<file path="src/rtl/mem_arbiter.sv">
// Round-robin arbiter sharing one memory port between an instruction-fetch
// requester and a data requester, with a per-transaction busy timeout.
module mem_arbiter #(
  parameter int DATA_WIDTH      = 32,
  parameter int BYTE_DATA_WIDTH = 4,
  parameter int TIMEOUT_CYCLES  = 16
) (
  input  logic                       clk,
  input  logic                       rst,
  input  logic                       inst_req,
  input  logic [DATA_WIDTH-1:0]      inst_addr,
  output logic                       inst_valid,
  output logic [DATA_WIDTH-1:0]      inst_data,
  input  logic                       data_req,
  input  logic                       data_we,
  input  logic [BYTE_DATA_WIDTH-1:0] byte_enable,
  input  logic [DATA_WIDTH-1:0]      data_addr,
  input  logic [DATA_WIDTH-1:0]      wdata,
  output logic                       data_valid,
  output logic [DATA_WIDTH-1:0]      rdata,
  output logic                       mem_req,
  output logic                       mem_we,
  output logic [BYTE_DATA_WIDTH-1:0] mem_byte_enable,
  output logic [DATA_WIDTH-1:0]      mem_addr,
  output logic [DATA_WIDTH-1:0]      mem_wdata,
  input  logic                       mem_valid,
  input  logic [DATA_WIDTH-1:0]      mem_rdata,
  output logic                       bus_error
);

  typedef enum logic [1:0] {
    IDLE      = 2'd0,
    INST_BUSY = 2'd1,
    DATA_BUSY = 2'd2,
    RELEASE   = 2'd3
  } state_t;

  typedef enum logic {
    GRANT_INST = 1'b0,
    GRANT_DATA = 1'b1
  } grant_t;

  localparam bit         TIMEOUT_EN   = (TIMEOUT_CYCLES != 0);
  localparam logic [7:0] TIMEOUT_LAST = TIMEOUT_EN ? 8'(TIMEOUT_CYCLES - 1) : 8'd0;

  state_t          state;
  grant_t          last_grant;
  logic [7:0]      busy_cnt;
  logic            in_busy;
  logic            timeout_hit;
  logic            done;
  logic            pick_data;
  logic [DATA_WIDTH-1:0] resp_data;

  assign in_busy     = (state == INST_BUSY) || (state == DATA_BUSY);
  assign timeout_hit = TIMEOUT_EN && in_busy && !mem_valid && (busy_cnt == TIMEOUT_LAST);
  assign done        = in_busy && (mem_valid || timeout_hit);
  // A timed-out transaction completes with zero data; a real response wins the tie.
  assign resp_data   = mem_valid ? mem_rdata : '0;
  assign bus_error   = timeout_hit;

  // On a tie the data side wins unless it was the last one served.
  assign pick_data   = data_req && (!inst_req || (last_grant == GRANT_INST));

  always_comb begin
    // NOTE: every signal driven here gets a default first, so no path can infer a latch.
    inst_valid = 1'b0;
    inst_data  = '0;
    data_valid = 1'b0;
    rdata      = '0;
    if (done && (state == INST_BUSY)) begin
      inst_valid = 1'b1;
      inst_data  = resp_data;
    end
    if (done && (state == DATA_BUSY)) begin
      data_valid = 1'b1;
      rdata      = resp_data;
    end
  end

  // NOTE: sequential state uses non-blocking assignments only, so every register
  // samples the pre-edge values regardless of statement order.
  always_ff @(posedge clk or posedge rst) begin
    if (rst) begin
      state           <= IDLE;
      last_grant      <= GRANT_INST;
      busy_cnt        <= 8'd0;
      mem_req         <= 1'b0;
      mem_we          <= 1'b0;
      mem_byte_enable <= '0;
      mem_addr        <= '0;
      mem_wdata       <= '0;
    end else begin
      unique case (state)
        IDLE: begin
          if (inst_req || data_req) begin
            busy_cnt <= 8'd0;
            mem_req  <= 1'b1;
            if (pick_data) begin
              state           <= DATA_BUSY;
              last_grant      <= GRANT_DATA;
              mem_we          <= data_we;
              mem_byte_enable <= byte_enable;
              mem_addr        <= data_addr;
              mem_wdata       <= wdata;
            end else begin
              state           <= INST_BUSY;
              last_grant      <= GRANT_INST;
              mem_we          <= 1'b0;
              mem_byte_enable <= '1;
              mem_addr        <= inst_addr;
              mem_wdata       <= '0;
            end
          end
        end
        INST_BUSY, DATA_BUSY: begin
          if (done) begin
            state   <= RELEASE;
            mem_req <= 1'b0;
          end else begin
            busy_cnt <= busy_cnt + 8'd1;
          end
        end
        RELEASE: begin
          // Requests are ignored here so a requester still holding req is not re-served.
          state <= IDLE;
        end
        default: begin
          state   <= IDLE;
          mem_req <= 1'b0;
        end
      endcase
    end
  end

endmodule

</file>
<file path="config.mk">
export PLATFORM = asap7
export DESIGN_NAME = mem_arbiter
export DESIGN_NICKNAME = d
export VERILOG_FILES = /design/src/rtl/mem_arbiter.sv
export SDC_FILE = /design/constraint.sdc
export NUM_CORES = 1
export LEC_CHECK = 0
export BUFFER_PORTS_ARGS = -buffer_cell BUFx4_ASAP7_75t_R
export CORE_MARGIN = 1
export CORE_UTILIZATION = 52
export CORNER = WC
export CTS_CLUSTER_DIAMETER = 50
export DETAILED_ROUTE_END_ITERATION = 8
export GPL_TIMING_DRIVEN = 0
export MAX_ROUTING_LAYER = M5
export PLACE_DENSITY = 0.95
export SYNTH_ARGS = -nofsm -noshare
export SYNTH_HDL_FRONTEND = slang
export SYNTH_SLANG_ARGS = --single-unit
export TNS_END_PERCENT = 20
</file>
<file path="constraint.sdc">
# times in ps, capacitances in fF
create_clock -name clk -period 880 [get_ports clk]
set_clock_uncertainty 10 [all_clocks]
set_input_delay 176 -clock clk [delete_from_list [all_inputs] [get_ports clk]]
set_output_delay 176 -clock clk [all_outputs]
set_load 5 [all_outputs]
</file>
==> impl_metrics.toml, run 1 <==
[yosys]
synth_top_area_share_pct = 44.0
syn_avg_cell_area_sq_um = 0.130
yosysMostFrequentCell = "INVx1"
syn_area_sq_um = 69.9
async_flop_share_pct = 100
yosysUniqueCellTypes = 29
synth_area_leader_cell = "DFFASRHQNx1"
yosysSeqAreaShare_pct = 44.0
synthTopCellsByCount = "INVx1, DFFASRHQNx1, BUFx2"
synth_cells = 539
synth_seq_cells = 81
synth_warnings = 1
synthTopCellsByArea = "DFFASRHQNx1, AND3x1, BUFx2"
ys.flop_type = "DFFASRHQNx1"

[route]
firstDrtPassIters = 4
ant_nets = 0
wl_m3_um = 952
wl_per_cell_um = 2.07
initialDrtViolationCount = 169
vias = 6703
m2_length_um = 622
top_layer = "M5"
post_drt_via_cell_ratio = 6.74
routed_wirelength_um = 2060
drc_errors = 0
wl_m4_um = 357

[timing]
worst_pin_slew_ps = 118
fmax_mhz = 1390
finalSetupTns_ps = 0
hold_violations = 0
report.final.setup_viol = 0
grt_setup_unrepaired = "no"
finalMaxSlewViolations = 0
max-slew-margin-rel_pct = 63.2
period_share_pct = 81.9
whs_ps = 73.8
fin_crit_ps = 721

[finish]
diodes = 0
register_area_sq_um = 30.7
final_design_area_no_fill_sq_um = 106
multi_input_area_sq_um = 29.3
drive_gt1_share_pct = 50.3
nNetsFinal = 1043
area_growth_pct = 51.7
n_fill_cell = 582

[cts]
postCtsHoldBufs = 0
cts_tree = "built"
clockBufferDepth = 2
cts_setup_buffers = 0
clk_latency_ps = 92
clkTransAtPathRegs_ps = 38
cts_made_buffers = 9
cts_root_buffer = "BUFx4"
cts_sinks = 81
ctsResizeCount = 0
cts_max_level = 3

[power_and_ir_drop]
p_int_mw = 0.323
switching_share_pct = 42.9
power_leakage_nw = 1330
clkPwrFrac_pct = 8.8
seq_power_share_pct = 27.3
power_density_nw_per_um2 = 5350
peakVddDrop_uv = 2320
comb_power_share_pct = 63.9
switchingPower_mw = 0.243

[die]
die_w_um = 13.6
num_rows = 42
initial_utilization_pct = 53.3
io-pin-count = 275
dieArea_sq_um = 185
core_area_sq_um = 131
fp.dieH_um = 13.6

[critical_path]
crit_top_cell = "BUFx6f"
slowest_stage = "DFFASRHQNx1"
r2r_slack_ps = 435
critPathLaunchType = "flip-flop"
cp.arrival_ps = 535
slowest_delay_ps = 130
r2r-end = "mem_addr[3]"
crit_type = "flip-flop to output pin"
cp-endpoint = "data_valid"
path_cells = "OR4x1 -> BUFx6f -> OR3x1 -> BUFx6f -> NAND2x1 -> AND2x2 -> BUFx4"
end_kind = "output pin"
reg2reg_from = "state[0]"
reg2reg_depth = 7
startpoint = "busy_cnt[0]"
cp_max_fo = 10
critical_path_required_ps = 694

[placed_design]
dp_hpwl_um = 1680
place_congestion = 0.813
placed_area_sq_um = 104
portBuffers = 273

[run]
max_cap_violations = 0

[global_routing]
overflow = 0
grt_pass1_wl_um = 3160
grt.total_usage_pct = 17.6
grt_max_degree = 41
first_global_vias = 6456

[min_path]
hold_path_class = "flip-flop to flip-flop"

[outcome]
run_status = "complete, no violations"
final cells by class:
cell class / count / share of cell area (%)
Sequential cell: 81 / 29.0
Multi-Input combinational cell: 291 / 27.7
Timing Repair Buffer: 275 / 26.9
Buffer: 81 / 5.74
Inverter: 85 / 3.55
Tie cell: 81 / 3.34
Tap cell: 84 / 2.31
Clock buffer: 10 / 1.03
Clock inverter: 6 / 0.482
per-layer routing:
layer / GRT usage (%) / vias to the layer above
M1: - / 2466
M2: 27.6 / 3405
M3: 26.4 / 696
M4: 7.16 / 136
M5: 5.56 / 0
M6: - / 0
M7: - / -
worst min-delay path by stage:
stage	slack [ps]	depth (start not counted)	end	from
after global placement	75	1	mem_req	mem_req
final	74	1	mem_req	mem_req
after detailed placement	74	1	mem_req	mem_req
after CTS	73	1	mem_req	mem_req
after global routing	77	1	mem_req	mem_req
after floorplan	71	1	mem_req	mem_req
cells by family (layout without fill, tap and decap cells):
| kind of cell | after synthesis | in the layout | synth area share, % |
|---|---|---|---|
| flops | 81 | 81 | 44.0 |
| xor+xnor | 1 | 1 | 0.230 |
| compound gates | 156 | 156 | 24.1 |
| buf+inv | 166 | 457 | 14.0 |
| simple gates | 134 | 134 | 17.6 |
| other cells | 1 | 81 | 0.0626 |
sequential cells by signal, indices dropped and copies added (netlist names):
register         cells
mem_we               1
busy_cnt             8
mem_req              1
mem_wdata           32
last_grant           1
mem_addr            32
state                2
mem_byte_enable      4
power by group through the flow:
stage	clock [mW]	combinational (mW)	sequential (mW)
after floorplan	0	0.251	0.154
after global placement	0	0.354	0.156
after detailed placement	0	0.360	0.157
after CTS	0.0504	0.362	0.154
after global routing	0.0530	0.375	0.157
final	0.0500	0.362	0.155
layout by cell type, fill, tap and decap left out:
| master | netlist | layout |
|---|---|---|
| OR3x1 | 6 | 6 |
| XOR2x2 | 1 | 1 |
| AND3x1 | 70 | 70 |
| BUFx4 | 0 | 282 |
| BUFx6f | 2 | 2 |
| AND5x1 | 1 | 1 |
| OA21x2 | 35 | 35 |
| TIEHIx1 | 1 | 81 |
| INVx4 | 0 | 3 |
| INVx1 | 85 | 84 |
| AND4x1 | 1 | 1 |
| BUFx16f | 0 | 2 |
| AO21x2 | 1 | 1 |
| AO32x1 | 35 | 35 |
| BUFx8 | 0 | 1 |
| AND2x4 | 2 | 2 |
| OR4x1 | 1 | 1 |
| DFFASRHQNx1 | 81 | 81 |
| INVx6 | 0 | 1 |
| OA31x2 | 1 | 1 |
| NAND2x1 | 36 | 36 |
| AO21x1 | 37 | 37 |
| OAI21x1 | 2 | 2 |
| INVx3 | 0 | 3 |
| BUFx3 | 2 | 2 |
| AOI22x1 | 6 | 6 |
| AOI21x1 | 3 | 3 |
| OA211x2 | 36 | 36 |
| AND2x2 | 6 | 6 |
| NOR3x1 | 3 | 3 |
| AND4x2 | 1 | 1 |
| NAND3x1 | 1 | 1 |
| OR4x2 | 2 | 2 |
| NOR2x1 | 4 | 4 |
| BUFx2 | 77 | 77 |
critical path: cells and delay by family, from the launching register on:
family | cells | cell delay, ps
and+or+nand+nor | 4 | 197
DFF | 1 | 130
buffers and inverters | 3 | 114
per-stage QoR:
step	total power, mW	instances	util (%)	setup slack [ps]
2_1_floorplan	0.405	619	-	316
3_3_place_gp	0.511	976	79.1	190
3_5_place_dp	0.517	978	79.6	263
4_1_cts	0.567	994	80.9	156
5_1_grt	0.584	994	80.9	139
6_report	0.567	994	80.9	159
(Power assumes the default switching activity.)
==> run 2, diff against run 1 <==
- ABC_AREA: not set -> 1
- CORE_UTILIZATION: 52 -> 47
- PLACE_DENSITY: 0.95 -> 0.89
- clock period: 880 -> 730 ps (I/O delays scaled with it)
==> impl_metrics.toml, run 2 <==
[yosys]
synth_warnings = 1
yosysSeqAreaShare_pct = 47.0
yosysUniqueCellTypes = 28
synthTopCellsByCount = "INVx1, DFFASRHQNx1, AND3x1"
syn_avg_cell_area_sq_um = 0.139
synth_seq_cells = 81
synth_top_area_share_pct = 47.0
synth_cells = 469
yosysMostFrequentCell = "INVx1"
ys.flop_type = "DFFASRHQNx1"
synthTopCellsByArea = "DFFASRHQNx1, AND3x1, OA22x2"
async_flop_share_pct = 100
syn_area_sq_um = 65.4
synth_area_leader_cell = "DFFASRHQNx1"

[cts]
ctsResizeCount = 0
clk_latency_ps = 94
cts_sinks = 81
cts_setup_buffers = 0
cts_max_level = 3
clkTransAtPathRegs_ps = 45
cts_made_buffers = 9
clockBufferDepth = 2
cts_tree = "built"
postCtsHoldBufs = 0
cts_root_buffer = "BUFx4"

[critical_path]
r2r_slack_ps = 294
critical_path_required_ps = 574
cp.arrival_ps = 492
end_kind = "output pin"
crit_type = "flip-flop to output pin"
crit_top_cell = "INVx1"
slowest_stage = "DFFASRHQNx1"
path_cells = "INVx1 -> NAND2x1 -> INVx1 -> BUFx2 -> AND3x1 -> BUFx4"
critPathTopFamily = "buffers and inverters"
crit_cells = 6
slowest_delay_ps = 122
critPathLaunchType = "flip-flop"
cp_max_fo = 10
worst-path-buf-inv = 4
reg2reg_depth = 6

[route]
top_layer = "M5"
routed_wirelength_um = 1910
post_drt_via_cell_ratio = 6.38
wl_m4_um = 258
ant_nets = 0
initialDrtViolationCount = 90
wl_per_cell_um = 2.06
m2_length_um = 627
drc_errors = 0
vias = 5917
wl_m3_um = 866
firstDrtPassIters = 6

[finish]
area_growth_pct = 56.4
drive_gt1_share_pct = 49.2
diodes = 0
final_common_cell = "BUFx4"
register_area_sq_um = 30.7
multi_input_area_sq_um = 27.9
n_fill_cell = 661
layout_common_cells = "BUFx4, INVx1, DFFASRHQNx1, TIEHIx1, AND3x1"
nNetsFinal = 974
reg_top3 = "mem_addr (32), mem_wdata (32), busy_cnt (8)"
post-route-util_pct = 75.2

[placed_design]
dp_hpwl_um = 1590
portBuffers = 274
place_congestion = 0.626

[timing]
worst_pin_slew_ps = 90.7
fin_crit_ps = 648
grt_setup_unrepaired = "no"
finalSetupTns_ps = 0
finalMaxSlewViolations = 0
report.final.setup_viol = 0
period_share_pct = 88.7
fmax_mhz = 1540
max-slew-margin-rel_pct = 71.7
hold_violations = 0
whs_ps = 59.8

[min_path]
hold_path_class = "input port to async pin"

[power_and_ir_drop]
peakVddDrop_uv = 2850
power_density_nw_per_um2 = 6100
power_leakage_nw = 1270

[global_routing]
grt.total_usage_pct = 15.8
overflow = 0
grt_pass1_wl_um = 2970
first_global_vias = 5827
grt_max_degree = 40

[die]
die_w_um = 13.8
dieArea_sq_um = 190
io-pin-count = 275
num_rows = 43
fp.dieH_um = 13.8
core_area_sq_um = 136
initial_utilization_pct = 48.1

[run]
max_cap_violations = 0

[outcome]
run_status = "complete, no violations"
## run 2: through the flow
step,worst slack [ps],power [mW],instance area [sq um],cells
6_report,82.4,0.624,102,927
5_1_grt,56.6,0.644,102,927
4_1_cts,81.7,0.625,102,927
3_5_place_dp,192,0.562,100,911
3_3_place_gp,56.1,0.556,99.4,909
2_1_floorplan,200,0.434,68.9,549
## run 2: area by class of cell
class,count,share of cell area [%]
multi-input cells,261,27.2
repair buffers,276,27.9
inverters,91,3.96
plain buffers,35,2.71
clock inverters,7,1.33
well taps,86,2.45
clock buffers,9,0.898
tie cells,81,3.46
flip-flops and latches,81,30.0
## run 2: report_power, final
group          switching, mW  internal [mW]
registers             0.0157          0.154
clock network         0.0413         0.0227
logic                  0.214          0.174
total                  0.272          0.351
## run 2: cell families (layout without fill, tap and decap cells)
| logic type | count (synthesis) | after routing | synth area share, % |
|---|---|---|---|
| xor gates and xnor gates | 3 | 3 | 0.736 |
| buffers and inverters | 126 | 418 | 10.4 |
| and+or+nand+nor | 132 | 132 | 18.7 |
| other | 1 | 81 | 0.0669 |
| AOI/OAI and AO/OA | 126 | 126 | 23.2 |
| DFF | 81 | 81 | 47.0 |
## run 2: worst paths after layout
| kind | endpoint | startpoint |
|---|---|---|
| hold / removal | mem_wdata[4] | rst |
| hold reg to reg | last_grant | last_grant |
| min in group clk | mem_wdata[13] | wdata[13] |
| setup / recovery | inst_data[29] | state[0] |
| setup reg to reg | mem_wdata[18] | state[1] |
| max in group asynchronous | mem_addr[23] | rst |
## run 2: metal layers
metal / vias up / GRT usage (%)
M5: 0 / 6.23
M7: - / -
M6: 0 / -
M3: 480 / 22.9
M1: 2209 / -
M2: 3077 / 23.9
M4: 151 / 6.96
